This run uses the IHP SG13G2 PDK with a modified .lib file. The gates' delay, capacitance and power values were changed, so the results differ from those of the original IHP SG13G2. The other PDK files (.lef, .gds, wire RC) are unchanged.

### config.mk
export PLATFORM = ihp-sg13g2
export DESIGN_NAME = bcd_to_bin
export DESIGN_NICKNAME = d
export VERILOG_FILES = /design/src/rtl/bcd_to_bin_pkg.sv /design/src/rtl/bcd_to_bin_check8_minus3.sv /design/src/rtl/bcd_to_bin.sv
export SDC_FILE = /design/constraint.sdc
export NUM_CORES = 1
export LEC_CHECK = 0
export ABC_CLOCK_PERIOD_IN_PS = 2300
export BUFFER_PORTS_ARGS = -buffer_cell sg13g2_buf_2
export CAP_MARGIN = 0
export CORE_ASPECT_RATIO = 0.75
export CORE_MARGIN = 24
export CORE_UTILIZATION = 50
export CTS_CLUSTER_DIAMETER = 40
export CTS_CLUSTER_SIZE = 8
export DETAILED_ROUTE_END_ITERATION = 7
export LIB_FILES = /design/modified/sg13g2_stdcell_typ_1p20V_25C.lib
export PLACE_DENSITY = 0.71
export SETUP_SLACK_MARGIN = 0.05
export SKIP_CTS_REPAIR_TIMING = 1
export SYNTH_ARGS = -nofsm -noshare
export SYNTH_HDL_FRONTEND = slang
export SYNTH_HIERARCHICAL = 1
export SYNTH_SLANG_ARGS = --single-unit
### constraint.sdc
create_clock -name sys_clk -period 2.3 [get_ports sys_clk]
set_input_delay 0.46 -clock sys_clk [delete_from_list [all_inputs] [get_ports sys_clk]]
set_output_delay 0.46 -clock sys_clk [all_outputs]
set_load 0.05 [all_outputs]
### src/rtl/bcd_to_bin_pkg.sv
// Shared constants for the iterative BCD-to-binary converter: default sizes,
// FSM state encoding and the nibble thresholds used by the shift-subtract loop.
package bcd_to_bin_pkg;

  localparam int NDIG_DEF  = 3;
  localparam int BIN_W_DEF = 10;
  localparam int ITER      = BIN_W_DEF;

  localparam logic [1:0] ST_IDLE = 2'd0;
  localparam logic [1:0] ST_CONV = 2'd1;
  localparam logic [1:0] ST_DONE = 2'd2;

  localparam logic [3:0] NIB_3 = 4'd3;
  localparam logic [3:0] NIB_8 = 4'd8;
  localparam logic [3:0] NIB_9 = 4'd9;

endpackage

### src/rtl/bcd_to_bin_check8_minus3.sv
// Per-digit correction for the right-shifting BCD-to-binary loop: undoes the
// add-3 step of double-dabble by taking 3 off any nibble that reached 8.
module check8_minus3
  import bcd_to_bin_pkg::*;
(
  input  logic [3:0] nib,
  output logic [3:0] nib_adj
);

  assign nib_adj = (nib >= NIB_8) ? nib - NIB_3 : nib;

endmodule

### src/rtl/bcd_to_bin.sv
// Iterative BCD-to-binary converter: one right shift plus per-digit -3
// correction per clock, BIN_W iterations per conversion.
module bcd_to_bin
  import bcd_to_bin_pkg::*;
#(
  parameter int NDIG  = NDIG_DEF,
  parameter int BIN_W = BIN_W_DEF
) (
  input  logic              sys_clk,
  input  logic              sys_rst_n,
  input  logic              start,
  input  logic [4*NDIG-1:0] bcd_in,
  output logic              busy,
  output logic              done,
  output logic [BIN_W-1:0]  bin_out,
  output logic              err
);

  localparam int BCD_W = 4 * NDIG;
  localparam int CNT_W = (BIN_W > 1) ? $clog2(BIN_W) : 1;
  localparam logic [CNT_W-1:0] LAST = CNT_W'(BIN_W - 1);

  logic [1:0]       state;
  logic [BCD_W-1:0] bcd_sh;
  logic [BIN_W-1:0] bin_sh;
  logic [CNT_W-1:0] cnt;

  logic [BCD_W-1:0] bcd_shift;
  logic [BCD_W-1:0] bcd_corr;
  logic [BIN_W-1:0] bin_shift;
  logic             bad_digit;

  // One iteration: the whole {bcd_sh, bin_sh} register moves right by one,
  // then each BCD nibble is corrected.
  assign bcd_shift = {1'b0, bcd_sh[BCD_W-1:1]};
  assign bin_shift = {bcd_sh[0], bin_sh[BIN_W-1:1]};

  for (genvar g = 0; g < NDIG; g++) begin : g_digit
    check8_minus3 u_fix (
      .nib     (bcd_shift[4*g +: 4]),
      .nib_adj (bcd_corr[4*g +: 4])
    );
  end

  always_comb begin
    bad_digit = 1'b0;
    for (int i = 0; i < NDIG; i++) begin
      if (bcd_in[4*i +: 4] > NIB_9) bad_digit = 1'b1;
    end
  end

  // NOTE: every register here is cleared by the synchronous reset, including
  // the working register, so an aborted conversion leaves no stale data.
  always_ff @(posedge sys_clk) begin
    if (!sys_rst_n) begin
      state   <= ST_IDLE;
      bcd_sh  <= '0;
      bin_sh  <= '0;
      cnt     <= '0;
      bin_out <= '0;
      err     <= 1'b0;
    end else begin
      case (state)
        ST_IDLE: begin
          if (start) begin
            if (bad_digit) begin
              state   <= ST_DONE;
              bin_out <= '0;
              err     <= 1'b1;
            end else begin
              state  <= ST_CONV;
              bcd_sh <= bcd_in;
              bin_sh <= '0;
              cnt    <= '0;
            end
          end
        end
        ST_CONV: begin
          bcd_sh <= bcd_corr;
          bin_sh <= bin_shift;
          cnt    <= cnt + CNT_W'(1);
          // The result is captured from this final iteration's shifted value.
          if (cnt == LAST) begin
            state   <= ST_DONE;
            bin_out <= bin_shift;
            err     <= 1'b0;
          end
        end
        ST_DONE: state <= ST_IDLE;
        default: state <= ST_IDLE;
      endcase
    end
  end

  assign busy = (state == ST_CONV);
  assign done = (state == ST_DONE);

endmodule

### ihp-sg13g2_excerpts/config.mk
# Excerpt of ihp-sg13g2/config.mk
# The design's config.mk overrides what is set with ?=.
export DONT_USE_CELLS += \
sg13g2_lgcp_1 \
sg13g2_sighold \
sg13g2_slgcp_1 \
sg13g2_dfrbp_2
export CORE_MARGIN ?= 17.5
export PLACE_DENSITY ?= 0.65
export MIN_ROUTING_LAYER    ?= Metal2
export MAX_ROUTING_LAYER    ?= Metal5
### ihp-sg13g2_excerpts/tech.lef
# Excerpt of ihp-sg13g2/lef/sg13g2_tech.lef
LAYER Metal2
  TYPE ROUTING ;
  DIRECTION VERTICAL ;
  PITCH 0.48 ;
  WIDTH 0.20 ;
END Metal2
LAYER Metal3
  TYPE ROUTING ;
  DIRECTION HORIZONTAL ;
  PITCH 0.42 ;
  WIDTH 0.20 ;
END Metal3
LAYER Metal4
  TYPE ROUTING ;
  DIRECTION VERTICAL ;
  PITCH 0.48 ;
  WIDTH 0.20 ;
END Metal4
LAYER Metal5
  TYPE ROUTING ;
  DIRECTION HORIZONTAL ;
  PITCH 0.42 ;
  WIDTH 0.20 ;
END Metal5
# Excerpt of ihp-sg13g2/lef/sg13g2_stdcell.lef
SITE CoreSite
  CLASS CORE ;
  SIZE 0.48 BY 3.78 ;
END CoreSite
### ihp-sg13g2_excerpts/setRC.tcl
# Excerpt of ihp-sg13g2/setRC.tcl
# Resistance in kohm and capacitance in pF, per um of wire. Final timing uses extracted values instead.
set_layer_rc -layer Metal2 -resistance 2.53519E-03 -capacitance 1.69121E-04
set_layer_rc -layer Metal3 -resistance 1.54329E-03 -capacitance 1.82832E-04
set_layer_rc -layer Metal4 -resistance 6.31424E-04 -capacitance 1.66454E-04
set_layer_rc -layer Metal5 -resistance 6.84051E-04 -capacitance 8.57431E-05
set_wire_rc -signal -resistance 2.07259E-03 -capacitance 1.73072E-04
set_wire_rc -clock -resistance 2.48603E-03 -capacitance 1.44812E-04
### ihp-sg13g2_excerpts/modified/cells.lib
/* modified .lib (not the original values) */
/* Excerpt of the modified library that the flow read. Cells: for some kinds of gate, the type with
   the most total area after synthesis of run 1. It also covers part of the worst setup path after
   synthesis of run 1. Some of that path's arcs have their delay table, with only the index points
   near the path's slews and loads. Of an arc's conditions, only those that set its delay on the
   path are kept. The other tables are samples, cut to their first index points. Everything else is
   left out. */
/* /design/modified/sg13g2_stdcell_typ_1p20V_25C.lib (modified) */
library (sg13g2_stdcell_typ_1p20V_25C) {
  delay_model : table_lookup;
  capacitive_load_unit (1,pf);
  leakage_power_unit : "1pW";
  time_unit : "1ns";
  voltage_unit : "1V";
  nom_voltage : 1.2;
  power_lut_template (POWER_7x7ds1) {
    variable_1 : input_transition_time;
    variable_2 : total_output_net_capacitance;
  }
  lu_table_template (TIMING_DELAY_7x7ds1) {
    variable_1 : input_net_transition;
    variable_2 : total_output_net_capacitance;
  }
  power_lut_template (passive_POWER_7x1ds1) {
    variable_1 : input_transition_time;
  }
  cell (sg13g2_a21o_1) {
    area : 12.7008;
    cell_leakage_power : 413.153;
    pin (X) {
      direction : "output";
      function : "((A1*A2)+B1)";
      max_capacitance : 0.3;
      timing () {
        related_pin : "B1";
        timing_sense : positive_unate;
        timing_type : combinational;
        when : "(A1 * !A2)";
        cell_rise (TIMING_DELAY_7x7ds1) {
          index_1 ("0.0186, 0.0966");
          index_2 ("0.001, 0.0234, 0.039");
          values ( \
            "0.0798698, 0.179965, 0.245306", \
            "0.131292, 0.233743, 0.299288" \
          );
        }
      }
      internal_power () {
        related_pin : "B1";
        rise_power (POWER_7x7ds1) {
          index_1 ("0.0186, 0.0966");
          index_2 ("0.001, 0.0234, 0.039");
          values ( \
            "0.00841344, 0.00897364, 0.00897557", \
            "0.00793416, 0.00840959, 0.00859011" \
          );
        }
      }
    }
    pin (A1) {
      direction : "input";
      capacitance : 0.00206536;
    }
    pin (A2) {
      direction : "input";
      capacitance : 0.00213358;
    }
    pin (B1) {
      direction : "input";
      capacitance : 0.00200004;
    }
  }
  cell (sg13g2_and3_1) {
    area : 12.7008;
    cell_leakage_power : 394.521;
    pin (X) {
      direction : "output";
      function : "(A*B*C)";
      max_capacitance : 0.3;
      timing () {
        related_pin : "A";
        timing_sense : positive_unate;
        timing_type : combinational;
        cell_rise (TIMING_DELAY_7x7ds1) {
          index_1 ("0.0186, 0.0966");
          index_2 ("0.001, 0.0234, 0.039");
          values ( \
            "0.0872034, 0.160543, 0.203187", \
            "0.118049, 0.191883, 0.234807" \
          );
        }
      }
    }
    pin (A) {
      direction : "input";
      capacitance : 0.00235822;
    }
    pin (B) {
      direction : "input";
      capacitance : 0.0023384;
    }
    pin (C) {
      direction : "input";
      capacitance : 0.00234591;
    }
  }
  cell (sg13g2_buf_1) {
    area : 7.2576;
    cell_leakage_power : 150.031;
    pin (X) {
      direction : "output";
      function : "A";
      max_capacitance : 0.3;
      timing () {
        related_pin : "A";
        timing_sense : positive_unate;
        timing_type : combinational;
        cell_rise (TIMING_DELAY_7x7ds1) {
          index_1 ("0.0186, 0.0966");
          index_2 ("0.001, 0.0234");
          values ( \
            "0.056659, 0.131459", \
            "0.0945907, 0.17012" \
          );
        }
      }
    }
    pin (A) {
      direction : "input";
      capacitance : 0.00156174;
    }
  }
  cell (sg13g2_dfrbpq_1) {
    area : 48.9888;
    cell_leakage_power : 1255.87;
    pin (Q) {
      direction : "output";
      function : "IQ";
      max_capacitance : 0.3;
      timing () {
        related_pin : "CLK";
        timing_sense : non_unate;
        timing_type : rising_edge;
        cell_rise (TIMING_DELAY_7x7ds1) {
          index_1 ("0.0186, 0.0966, 0.174");
          index_2 ("0.001, 0.0234");
          values ( \
            "0.164128, 0.232634", \
            "0.203577, 0.272687", \
            "0.23053, 0.299513" \
          );
        }
      }
    }
    pin (CLK) {
      direction : "input";
      capacitance : 0.0026312;
      internal_power () {
        rise_power (passive_POWER_7x1ds1) {
          index_1 ("0.0186, 0.0966");
          values ( \
            "0.015576, 0.0150313" \
          );
        }
      }
    }
    pin (D) {
      direction : "input";
      capacitance : 0.00134864;
    }
    pin (RESET_B) {
      direction : "input";
      capacitance : 0.00483233;
    }
    ff (IQ,IQN) {
      clear : "RESET_B'";
      clocked_on : "CLK";
      next_state : "D";
    }
  }
  cell (sg13g2_inv_1) {
    area : 5.4432;
    pin (Y) {
      direction : "output";
      function : "!(A)";
      max_capacitance : 0.3;
      timing () {
        related_pin : "A";
        timing_sense : negative_unate;
        timing_type : combinational;
        cell_fall (TIMING_DELAY_7x7ds1) {
          index_1 ("0.0186, 0.0966, 0.174");
          index_2 ("0.001, 0.0234");
          values ( \
            "0.0214745, 0.0779201", \
            "0.0428589, 0.127278", \
            "0.0544393, 0.164047" \
          );
        }
      }
    }
    pin (A) {
      direction : "input";
      capacitance : 0.0026954;
    }
  }
  cell (sg13g2_inv_4) {
    area : 10.8864;
    cell_leakage_power : 350.127;
    pin (Y) {
      direction : "output";
      function : "!(A)";
      max_capacitance : 1.2;
    }
    pin (A) {
      direction : "input";
      capacitance : 0.0105478;
    }
  }
  cell (sg13g2_mux2_1) {
    area : 18.144;
    cell_leakage_power : 662.652;
    pin (X) {
      direction : "output";
      function : "(!S*A0)+(S*A1)";
      max_capacitance : 0.3;
      timing () {
        related_pin : "A0";
        timing_sense : positive_unate;
        timing_type : combinational;
        cell_rise (TIMING_DELAY_7x7ds1) {
          index_1 ("0.0186, 0.0966, 0.174");
          index_2 ("0.001, 0.0234, 0.039");
          values ( \
            "0.100314, 0.189982, 0.246345", \
            "0.145406, 0.235497, 0.291982", \
            "0.176091, 0.267316, 0.323983" \
          );
        }
      }
    }
    pin (A0) {
      direction : "input";
      capacitance : 0.00219663;
    }
    pin (A1) {
      direction : "input";
      capacitance : 0.00227884;
    }
    pin (S) {
      direction : "input";
      capacitance : 0.00398974;
    }
  }
  cell (sg13g2_nand2_1) {
    area : 7.2576;
    cell_leakage_power : 103.994;
    pin (Y) {
      direction : "output";
      function : "!(A*B)";
      max_capacitance : 0.3;
      timing () {
        related_pin : "A";
        timing_sense : negative_unate;
        timing_type : combinational;
        cell_rise (TIMING_DELAY_7x7ds1) {
          index_1 ("0.0186, 0.0966");
          index_2 ("0.001, 0.0234, 0.039");
          values ( \
            "0.0238539, 0.0912033, 0.136601", \
            "0.0458909, 0.135989, 0.183006" \
          );
        }
      }
    }
    pin (A) {
      direction : "input";
      capacitance : 0.00230874;
    }
    pin (B) {
      direction : "input";
      capacitance : 0.0023825;
    }
  }
  cell (sg13g2_nor3_1) {
    area : 9.072;
    cell_leakage_power : 199.677;
    pin (Y) {
      direction : "output";
      function : "!(A+B+C)";
      max_capacitance : 0.3;
      internal_power () {
        related_pin : "C";
        rise_power (POWER_7x7ds1) {
          index_1 ("0.0186, 0.0966");
          index_2 ("0.001, 0.0234");
          values ( \
            "0.00650982, 0.0072259", \
            "0.00621399, 0.00675576" \
          );
        }
      }
    }
    pin (A) {
      direction : "input";
      capacitance : 0.002469;
    }
    pin (B) {
      direction : "input";
      capacitance : 0.00247825;
    }
    pin (C) {
      direction : "input";
      capacitance : 0.00237698;
    }
  }
  cell (sg13g2_nor4_2) {
    area : 21.7728;
    pin (Y) {
      direction : "output";
      function : "!(A+B+C+D)";
      max_capacitance : 0.6;
      timing () {
        related_pin : "A";
        timing_sense : negative_unate;
        timing_type : combinational;
        cell_rise (TIMING_DELAY_7x7ds1) {
          index_1 ("0.0186, 0.0966");
          index_2 ("0.001, 0.0468");
          values ( \
            "0.126773, 0.44017", \
            "0.155792, 0.469817" \
          );
        }
      }
    }
    pin (A) {
      direction : "input";
      capacitance : 0.00472228;
    }
    pin (B) {
      direction : "input";
      capacitance : 0.00468807;
    }
    pin (C) {
      direction : "input";
      capacitance : 0.00465109;
    }
    pin (D) {
      direction : "input";
      capacitance : 0.00453786;
    }
  }
  cell (sg13g2_o21ai_1) {
    area : 9.072;
    cell_leakage_power : 278.608;
    pin (Y) {
      direction : "output";
      function : "!((A1+A2)*B1)";
      max_capacitance : 0.3;
      timing () {
        related_pin : "A1";
        timing_sense : negative_unate;
        timing_type : combinational;
        cell_rise (TIMING_DELAY_7x7ds1) {
          index_1 ("0.0186, 0.0966, 0.174");
          index_2 ("0.001, 0.0234");
          values ( \
            "0.0641678, 0.214682", \
            "0.0915344, 0.245791", \
            "0.109329, 0.272414" \
          );
        }
      }
    }
    pin (A1) {
      direction : "input";
      capacitance : 0.00354013;
    }
    pin (A2) {
      direction : "input";
      capacitance : 0.00350763;
    }
    pin (B1) {
      direction : "input";
      capacitance : 0.00337011;
    }
  }
  cell (sg13g2_tiehi) {
    area : 7.2576;
    cell_leakage_power : 138.197;
    pin (L_HI) {
      direction : "output";
      function : "1";
    }
  }
  cell (sg13g2_xor2_1) {
    area : 14.5152;
    cell_leakage_power : 232.869;
    pin (X) {
      direction : "output";
      function : "(A^B)";
      max_capacitance : 0.3;
      timing () {
        related_pin : "A";
        timing_sense : non_unate;
        timing_type : combinational;
        cell_rise (TIMING_DELAY_7x7ds1) {
          index_1 ("0.0186, 0.0966");
          index_2 ("0.001, 0.0234");
          values ( \
            "0.0552026, 0.179227", \
            "0.0820992, 0.210341" \
          );
        }
      }
    }
    pin (A) {
      direction : "input";
      capacitance : 0.0042515;
    }
    pin (B) {
      direction : "input";
      capacitance : 0.00380035;
    }
  }
}
(results with the modified .lib)
* Yosys cells after proc, flatten, opt, wreduce, memory -nomap -nowiden
Cells that the tools add are included.
** Word-level totals
- Flip-flop bits (word level) :: 39
- Input bits :: 15
- Output and inout port bits :: 13
- Word-level logic and storage cells :: 55
** Cells by class
- Add/sub/neg operators :: 4
- Order comparisons :: 6
- Equality and inequality tests :: 7
- Multiplexer cells :: 27
- Reductions and logical operators :: 5
** Operator list (number)
- 10-bit two-way mux :: 5
- 10-bit one-hot mux with 2 select lines :: 2
- 12-bit two-way mux :: 2
- 12-bit one-hot mux with 2 select lines :: 1
- 4-bit two-way mux :: 5
- 4-bit greater-than comparator (second input constant) :: 3
- 4-bit >= comparator (second input constant) :: 2
- 4-bit one-hot mux with 2 select lines :: 1
- 4-bit by 2-bit subtractor with 4-bit output (second input constant) :: 2
- 1-bit two-way mux :: 6
- 2-bit two-way mux :: 3
- 2-bit inequality test (second input constant) :: 3
- 4-bit by 1-bit adder with 4-bit output (second input constant) :: 1
- 4-bit == test (second input constant) :: 1
- 3-bit by 4-bit >= comparator with 1-bit output (second input constant) :: 1
- 2-bit one-hot mux with 2 select lines :: 1
- 4-bit AND reduction :: 1
- 3-bit by 2-bit subtractor with 4-bit output (second input constant) :: 1
- 3-bit AND reduction :: 1
- 2-bit by 1-bit == test with 1-bit output (second input constant) :: 1
- 2-bit == test (second input constant) :: 1
- 2-bit zero test :: 1
- 2-bit by 1-bit inequality test with 1-bit output (second input constant) :: 1
- 1-bit one-hot mux with 2 select lines :: 1
- other kinds (2) :: 2

* Logic depth before layout (Yosys ltp)
Gate-level depths: netlist of run 1.
- Word-level depth :: 7
- Gate-level depth with buffers :: 7
- Mapped depth without buffers :: 5

* By module
The synthesis of run 1 kept the hierarchy.
** Modules (own cells, without submodules)
- bcd_to_bin :: times used 1, cells each 223, area an instance 3679.5 µm², sequential area each 1861.6 µm²
- check8_minus3 :: times used 3, cells each 8, area an instance 92.5 µm², sequential area each 0.0 µm²

* Worst setup path after synthesis of run 1
Ideal clock, no wire load.
- Kind :: input -> register
- Start :: in sys_rst_n
- End :: reg bin_out[0]
- Library setup time :: 127 ps
- Arrival :: 1297 ps
- Data required time :: 2173 ps
- Setup slack :: 876 ps
- Cell stages on the path :: 5
- Path buffers :: 1
- Cell sequence :: buf_1 inv_1 nor4_2 a21o_1 a21o_1
** RTL lines
- from (decl) :: RTL line bcd_to_bin.sv:10 : input logic sys_rst_n,
- to (signal assigned) :: RTL line bcd_to_bin.sv:85 : bin_out <= bin_shift;
- to (decl) :: RTL line bcd_to_bin.sv:15 : output logic [BIN_W-1:0] bin_out,

* Worst setup path in the final report of run 1
- Start :: reg state[1]
- End :: out busy
** On the way
- Word-level cells in the longest chain between the ends :: 1
** RTL lines
- from (decl) :: RTL line bcd_to_bin.sv:23 : logic [1:0] state;
- from (signal assigned) :: RTL line bcd_to_bin.sv:56 : state <= ST_IDLE;
- from (signal assigned) :: RTL line bcd_to_bin.sv:67 : state <= ST_DONE;
- from (signal assigned) :: RTL line bcd_to_bin.sv:71 : state <= ST_CONV;
- 2-bit by 1-bit == test with 1-bit output :: RTL line bcd_to_bin.sv:95 : assign busy = (state == ST_CONV);
- to (decl) :: RTL line bcd_to_bin.sv:13 : output logic busy,
Every way passes these cells.

* Use of the excerpt's cells after synthesis of run 1
** Instances and area
- dfrbpq_1 :: number 38, area 1861.6 µm²
- nor3_1 :: number 27, area 244.9 µm²
- a21o_1 :: number 18, area 228.6 µm²
- nand2_1 :: number 24, area 174.2 µm²
- o21ai_1 :: number 16, area 145.2 µm²
- buf_1 :: number 16, area 116.1 µm²
- and3_1 :: number 9, area 114.3 µm²
- xor2_1 :: number 6, area 87.1 µm²
- inv_4 :: number 3, area 32.7 µm²
- inv_1 :: number 4, area 21.8 µm²
- nor4_2 :: number 1, area 21.8 µm²
- mux2_1 :: number 1, area 18.1 µm²
- tiehi :: number 1, area 7.3 µm²
- other types (17) :: number 83, area 883.5 µm²
- all cells :: number 247, area 3957.1 µm²

* Cell delays on the worst setup path before layout of run 1
Ideal clock, no wire load.
** Start of the path
- Kind :: input -> register
- Input arrival :: 0.4600 ns
** Arc by arc
- buf_1 :: arc A -> X, edges rise -> rise, input transition 0.0000 ns, load capacitance 0.0115 pF, arc delay 0.0826 ns
- inv_1 :: arc A -> Y, edges rise -> fall, input transition 0.0639 ns, load capacitance 0.0224 pF, arc delay 0.1032 ns
- nor4_2 :: arc A -> Y, edges fall -> rise, input transition 0.0865 ns, load capacitance 0.0219 pF, arc delay 0.2953 ns
- a21o_1 :: arc A2 -> X, edges rise -> rise, input transition 0.2776 ns, load capacitance 0.0020 pF, arc delay 0.2567 ns
- a21o_1 :: arc B1 -> X, edges rise -> rise, input transition 0.0453 ns, load capacitance 0.0013 pF, arc delay 0.0990 ns
** At the end point
- Arrival :: 1.2968 ns
- Data required time :: 2.1730 ns
- Setup slack :: 0.8761 ns

(results with the modified .lib)
==> flow_summary.ini, run 1 <==
[sta]
worst-slew-pin-transition_ns = 0.4315
hold_viol_final = 0
fin_tns_setup_ns = 0
min_period_ns = 1.668
final-setup-viol-count = 0
drv_fanout = 0
min_period_over_period = 0.7251
fmax_mhz = 599.6
fin_ws_ns = 0.6323
maxSlewHeadroom = 0.8279
fin_skew_ns = 0.005028
slew_viol_final = 0
rsz0062_at_grt = no

[critical_path]
max_stage_delay_ns = 0.25
critPathKind = reg -> out
slowest_stage = nand2b_1
path_buf_inv = 2
r2r_end = bin_out[0]
path_max_fanout = 8
r2r_setup_slack_ns = 0.81
cp_top_family = buffers and inverters
startpoint_type = register
end_kind = output port
rr_startpoint = state[1]
cp_cell_sequence = nand2b_1 -> inv_1 -> buf_2
arrival_ns = 1.21
reg2regPathDepth = 5
crit_required_ns = 1.84
endpoint = busy
worst-path-stages = 3
startpoint = state[1]

[power]
leakagePower_uw = 0.4401
p_int_uw = 1600
netSwitchingFraction = 0.1221
p_per_area_mw_per_mm2 = 394.5
combPwrFrac = 0.083
ir_drop_mv = 5.549
p_clk_frac = 0.195
p_switching_uw = 222.7
total_power_uw = 1823
pwr-share-seq = 0.722

[cells_and_area]
regArea_mm2 = 0.001862
design_area_mm2 = 0.004621
layout.nets = 342
n_fill_cell = 388
syn2layout_area_growth_pct = 16.78
diodes = 0
drive_above_1_share = 0.1315
multi_input_area_mm2 = 0.001854

[die]
tapCellCount = 0
num_rows = 19
core_area_mm2 = 0.007377
initial_core_util = 0.5364
die_area_mm2 = 0.01885
die_height_um = 125.0
die_x_um = 150.7
io_pins = 28

[global_routing]
antenna_found_initial = 0
grt_pass1_vias = 1954
groute.usage.overall = 0.05501
grt_pass1_wl_um = 11750
grt_max_degree = 9
grt.overflow.total = 0

[outcome]
outcome = completed

[route]
drc = 0
detail_route.iter0.violations = 136
vias = 1856
final_antenna_net_count = 0
wl_um = 7098
viasPerCell = 5.676
wire_per_inst_um = 21.71
drt_pass1_iterations = 4

[clock_network]
cts.clk_slew.worst_paths_ns = 0.05
clk_latency_ns = 0.24
cts_buffer_depth = 2
clockRootBuffer = buf_4
cts_tree = built
htree_levels = 3
clock-sinks = 38
cts_buffers = 9

[synth]
muxShareOfSynthArea = 0.004585
synth_cell_types = 30
yosys_register_bits = 38
avgSynthCellArea_um2 = 16.02
synth_compound_area_frac = 0.1783
synth_warnings = 6
netlist_area_mm2 = 0.003957
synth_comb_area_leader = simple AND/OR/NAND/NOR gates
synthSimpleGateAreaFrac = 0.2526
seq_area_frac_synth = 0.4704
synth-xor-area-share = 0.03301
syn_inst = 247

[run]
drv_cap = 0

[place]
placed_cell_area_mm2 = 0.004480
place_congestion = 0.4602
preCtsSetupSlack_ns = 0.4435
io_buffers = 27
dpl.hpwl_um = 5469

[worst_hold_path]
hp-class = reg -> reg
## through the flow
stage / hold slack, ns / std cells / utilization
2_1_floorplan: 0.2767 / 286 / -
3_3_place_gp: 0.2948 / 316 / 0.6072
3_5_place_dp: 0.2964 / 316 / 0.6072
4_1_cts: 0.3105 / 327 / 0.6264
5_1_grt: 0.3235 / 327 / 0.6264
6_report: 0.3063 / 327 / 0.6264
## per-layer routing
layer | GRT usage | vias up | wire length, um
Metal4 | 0 | 0 | 93
Metal2 | 0.1295 | 812 | 3697
Metal3 | 0.09388 | 27 | 3307
Metal5 | 0 | - | 0
Metal1 | - | 1017 | -
## worst min path at each step
| stage | from | end | slack, ns | depth (start not counted) |
|---|---|---|---|---|
| floorplan | bin_sh[2] | bin_sh[1] | 0.28 | 2 |
| global placement | bin_sh[2] | bin_sh[1] | 0.29 | 2 |
| detailed placement | bin_sh[1] | bin_sh[1] | 0.30 | 2 |
| CTS | bin_sh[1] | bin_sh[1] | 0.31 | 2 |
| global route | bin_sh[4] | bin_sh[3] | 0.32 | 2 |
| finish | bin_sh[4] | bin_sh[3] | 0.31 | 2 |
## worst register-to-register path, delay by kind of cell, from the launching register on
family | cells | stage delay [ns]
buffers and inverters | 1 | 0.21
AO/OA/AOI/OAI | 2 | 0.31
flip-flops | 1 | 0.23
AND/OR/NAND/NOR | 2 | 0.62
## cells by family after synthesis
logic type	count (synthesis)
simple gates	110
xor+xnor	9
buf+inv	27
other cells	2
mux	1
compound gates	60
flops	38
## cells in the mapped netlist
cell type,n,area (um2)
inv_4,3,32.66
buf_2,2,18.14
a221oi_1,14,203.2
a21o_1,18,228.6
xor2_1,6,87.09
nor4_2,1,21.77
mux2_1,1,18.14
nand2b_1,5,45.36
tiehi,1,7.258
and4_1,1,14.52
a21oi_1,7,63.50
nor2b_1,16,145.2
nor2_1,7,50.80
buf_8,1,23.59
buf_4,1,14.52
nand3_1,5,45.36
xnor2_1,3,43.55
dfrbpq_1,38,1862
buf_1,16,116.1
nand2_1,24,174.2
a22oi_1,2,21.70
tielo,1,7.258
and2_1,12,108.9
nand3b_1,1,12.70
and3_1,9,114.3
a21oi_2,3,43.55
o21ai_1,16,145.2
nor3_1,27,244.9
nand4_1,2,21.77
inv_1,4,21.77
## layout by cell type (no fill, tap or decap), types with 3 or more instances in the layout
cell | Yosys | routed
nor2b_1 | 16 | 16
a21o_1 | 18 | 18
a21oi_2 | 3 | 3
xor2_1 | 6 | 6
tiehi | 1 | 38
nand2_1 | 24 | 24
a21oi_1 | 7 | 7
buf_4 | 1 | 9
inv_4 | 3 | 3
inv_1 | 4 | 6
o21ai_1 | 16 | 16
a221oi_1 | 14 | 14
xnor2_1 | 3 | 3
dfrbpq_1 | 38 | 38
nand2b_1 | 5 | 5
nor2_1 | 7 | 7
and3_1 | 9 | 9
and2_1 | 12 | 12
buf_1 | 16 | 23
tielo | 1 | 3
nand3_1 | 5 | 5
buf_2 | 2 | 27
nor3_1 | 27 | 27
## flip-flops by register name, indices dropped and copies added (netlist names)
name     cells
state        2
cnt          4
bin_sh       9
err          1
bcd_sh      12
bin_out     10
## final cells by class
cell class,count,area share
repair buffers,50,0.08912
multi-input cells,180,0.4013
clock inverters,2,0.002356
inverters,7,0.01178
tie cells,41,0.06439
flip-flops and latches,38,0.4028
clock buffers,9,0.02827
## power groups by stage
stage / Clock (uW) / Combinational (uW) / Sequential, uW
3_3_place_gp: 0 / 146 / 1330
2_1_floorplan: 0 / 115 / 1330
4_1_cts: 364 / 149 / 1320
3_5_place_dp: 0 / 147 / 1330
5_1_grt: 387 / 167 / 1320
6_report: 356 / 151 / 1320
(Power assumes the default switching activity.)
==> run 2: changes to the inputs <==
- ABC_AREA: default -> 1
- ABC_CLOCK_PERIOD_IN_PS: 2300 -> 1650
- clock period: 2.3 -> 1.65 ns (I/O delays scaled with it)
(results with the modified .lib)
==> flow_summary.ini, run 2 <==
[critical_path]
startpoint = state[1]
critPathKind = reg -> out
path_max_fanout = 8
end_kind = output port
arrival_ns = 0.97
crit_required_ns = 1.32
rr_startpoint = state[1]
startpoint_type = register

[sta]
worst-slew-pin-transition_ns = 0.2102
maxSlewHeadroom = 0.9162
hold_viol_final = 0
final-setup-viol-count = 0
fin_skew_ns = 0.006900
rsz0062_at_grt = no
min_period_over_period = 0.7899
drv_fanout = 0
slew_viol_final = 0
fmax_mhz = 767.2
min_period_ns = 1.303
fin_tns_setup_ns = 0

[power]
leakagePower_uw = 0.4876
ir_drop_mv = 4.266
p_per_area_mw_per_mm2 = 588.6
total_power_uw = 2943

[synth]
synth_top_cell_by_area = dfrbpq_1
yosysMostFrequentCell = nand2_1
syn_inst = 285
synth_cell_types = 25
synth_top_area_frac = 0.4220
synth_area_leaders = dfrbpq_1 42%, nand2_1 7.1%, nand2_2 6.4%, nand2b_2 6.3%, nor2_2 5.2%
synth_flop_cell = dfrbpq_1
netlist_top_cells_count = 43 x nand2_1, 38 x dfrbpq_1, 26 x nand2_2
netlist_area_mm2 = 0.004411
seq_area_frac_synth = 0.4220
synth_warnings = 6
yosys_register_bits = 38
avgSynthCellArea_um2 = 15.48

[clock_network]
cts.clk_slew.worst_paths_ns = 0.05
cts_buffers = 9
clock-sinks = 38
htree_levels = 3
cts_buffer_depth = 2
cts_tree = built
clk_latency_ns = 0.25
clockRootBuffer = buf_4

[global_routing]
grt.overflow.total = 0
grt_pass1_wl_um = 11310
grt_max_degree = 9
groute.usage.overall = 0.05036
antenna_found_initial = 0
grt_pass1_vias = 1960

[route]
vias = 1805
final_antenna_net_count = 0
viasPerCell = 4.878
drc = 0
detail_route.iter0.violations = 89
wl_metal3_um = 2871
wl_um = 6902
wl_metal2_um = 3955
wire_per_inst_um = 18.65
routed-wl-metal4_um = 76
drt_pass1_iterations = 4

[die]
initial_core_util = 0.5402
die_area_mm2 = 0.02024
die_x_um = 156.5
num_rows = 20
die_height_um = 129.3
core_area_mm2 = 0.008165
tapCellCount = 0
io_pins = 28

[run]
drv_cap = 0

[cells_and_area]
diodes = 0
drive_above_1_share = 0.3108
most-common-layout-cells = 43 x nand2_1, 38 x dfrbpq_1, 38 x tiehi
reg_top3 = bcd_sh (12), bin_out (10), bin_sh (9)
syn2layout_area_growth_pct = 13.37
layout.nets = 385
largest_reg_flops = 12
n_fill_cell = 463
top_register = bcd_sh
final_common_cell = nand2_1

[worst_hold_path]
min-delay-start = sys_rst_n
hp-class = in -> reg

[place]
io_buffers = 27
dpl.hpwl_um = 5574
place_congestion = 0.4918

[outcome]
outcome = completed
## run 2: cell type report
| class | count | area, um2 | area share |
|---|---|---|---|
| Clock buffer | 9 | 130.6 | 0.02612 |
| Inverter | 18 | 101.6 | 0.02032 |
| Tie cell | 42 | 304.8 | 0.06096 |
| Multi-Input combinational cell | 214 | 2199 | 0.4398 |
| Timing Repair Buffer | 47 | 391.9 | 0.07837 |
| Sequential cell | 38 | 1862 | 0.3723 |
| Clock inverter | 2 | 10.89 | 0.002177 |
## run 2: kinds of logic after synthesis
kind of cell,after synthesis,share of synthesized area
other,2,0.003291
flip-flops,38,0.4220
buffers and inverters,31,0.07610
multiplexers,12,0.05306
AO/OA/AOI/OAI,8,0.01645
XOR/XNOR,9,0.02962
AND/OR/NAND/NOR,185,0.3994
## run 2: power by group
| group | switching [uW] | internal, uW |
|---|---|---|
| logic | 222 | 280 |
| registers | 31.9 | 1910 |
| clock network | 190 | 305 |
| total | 444 | 2500 |
## run 2: through the flow
step,utilization,area (um2),hold slack (ns),worst slack (ns),std cells
3_3_place_gp,0.5951,4859,0.3486,0.2712,359
4_1_cts,0.6124,5000,0.2922,0.3054,370
5_1_grt,0.6124,5000,0.2921,0.2057,370
2_1_floorplan,-,4701,0.3331,0.5818,325
3_5_place_dp,0.5951,4859,0.3510,0.2260,359
6_report,0.6124,5000,0.3027,0.3466,370
## run 2: final timing paths
| check | endpoint | slack (ns) | depth (start not counted) |
|---|---|---|---|
| worst min register to register | err | 0.36 | 3 |
| worst max register to register | bin_out[6] | 0.40 | 8 |
| worst max-delay path | busy | 0.35 | 4 |
| worst min-delay path | bcd_sh[8] | 0.30 | 3 |
## run 2: critical path, cell delays in order (launching register included)
cell	delay [ns]
dfrbpq_1	0.20
inv_1	0.07
nand2_2	0.15
inv_2	0.11
buf_2	0.20
## run 2: routing by layer
metal   share of wire  vias to the layer above  GRT usage
Metal1              -                     1035          -
Metal2           0.57                      750     0.1252
Metal3           0.42                       20    0.08149
Metal4          0.011                        0          0
Metal5              0                        -          0
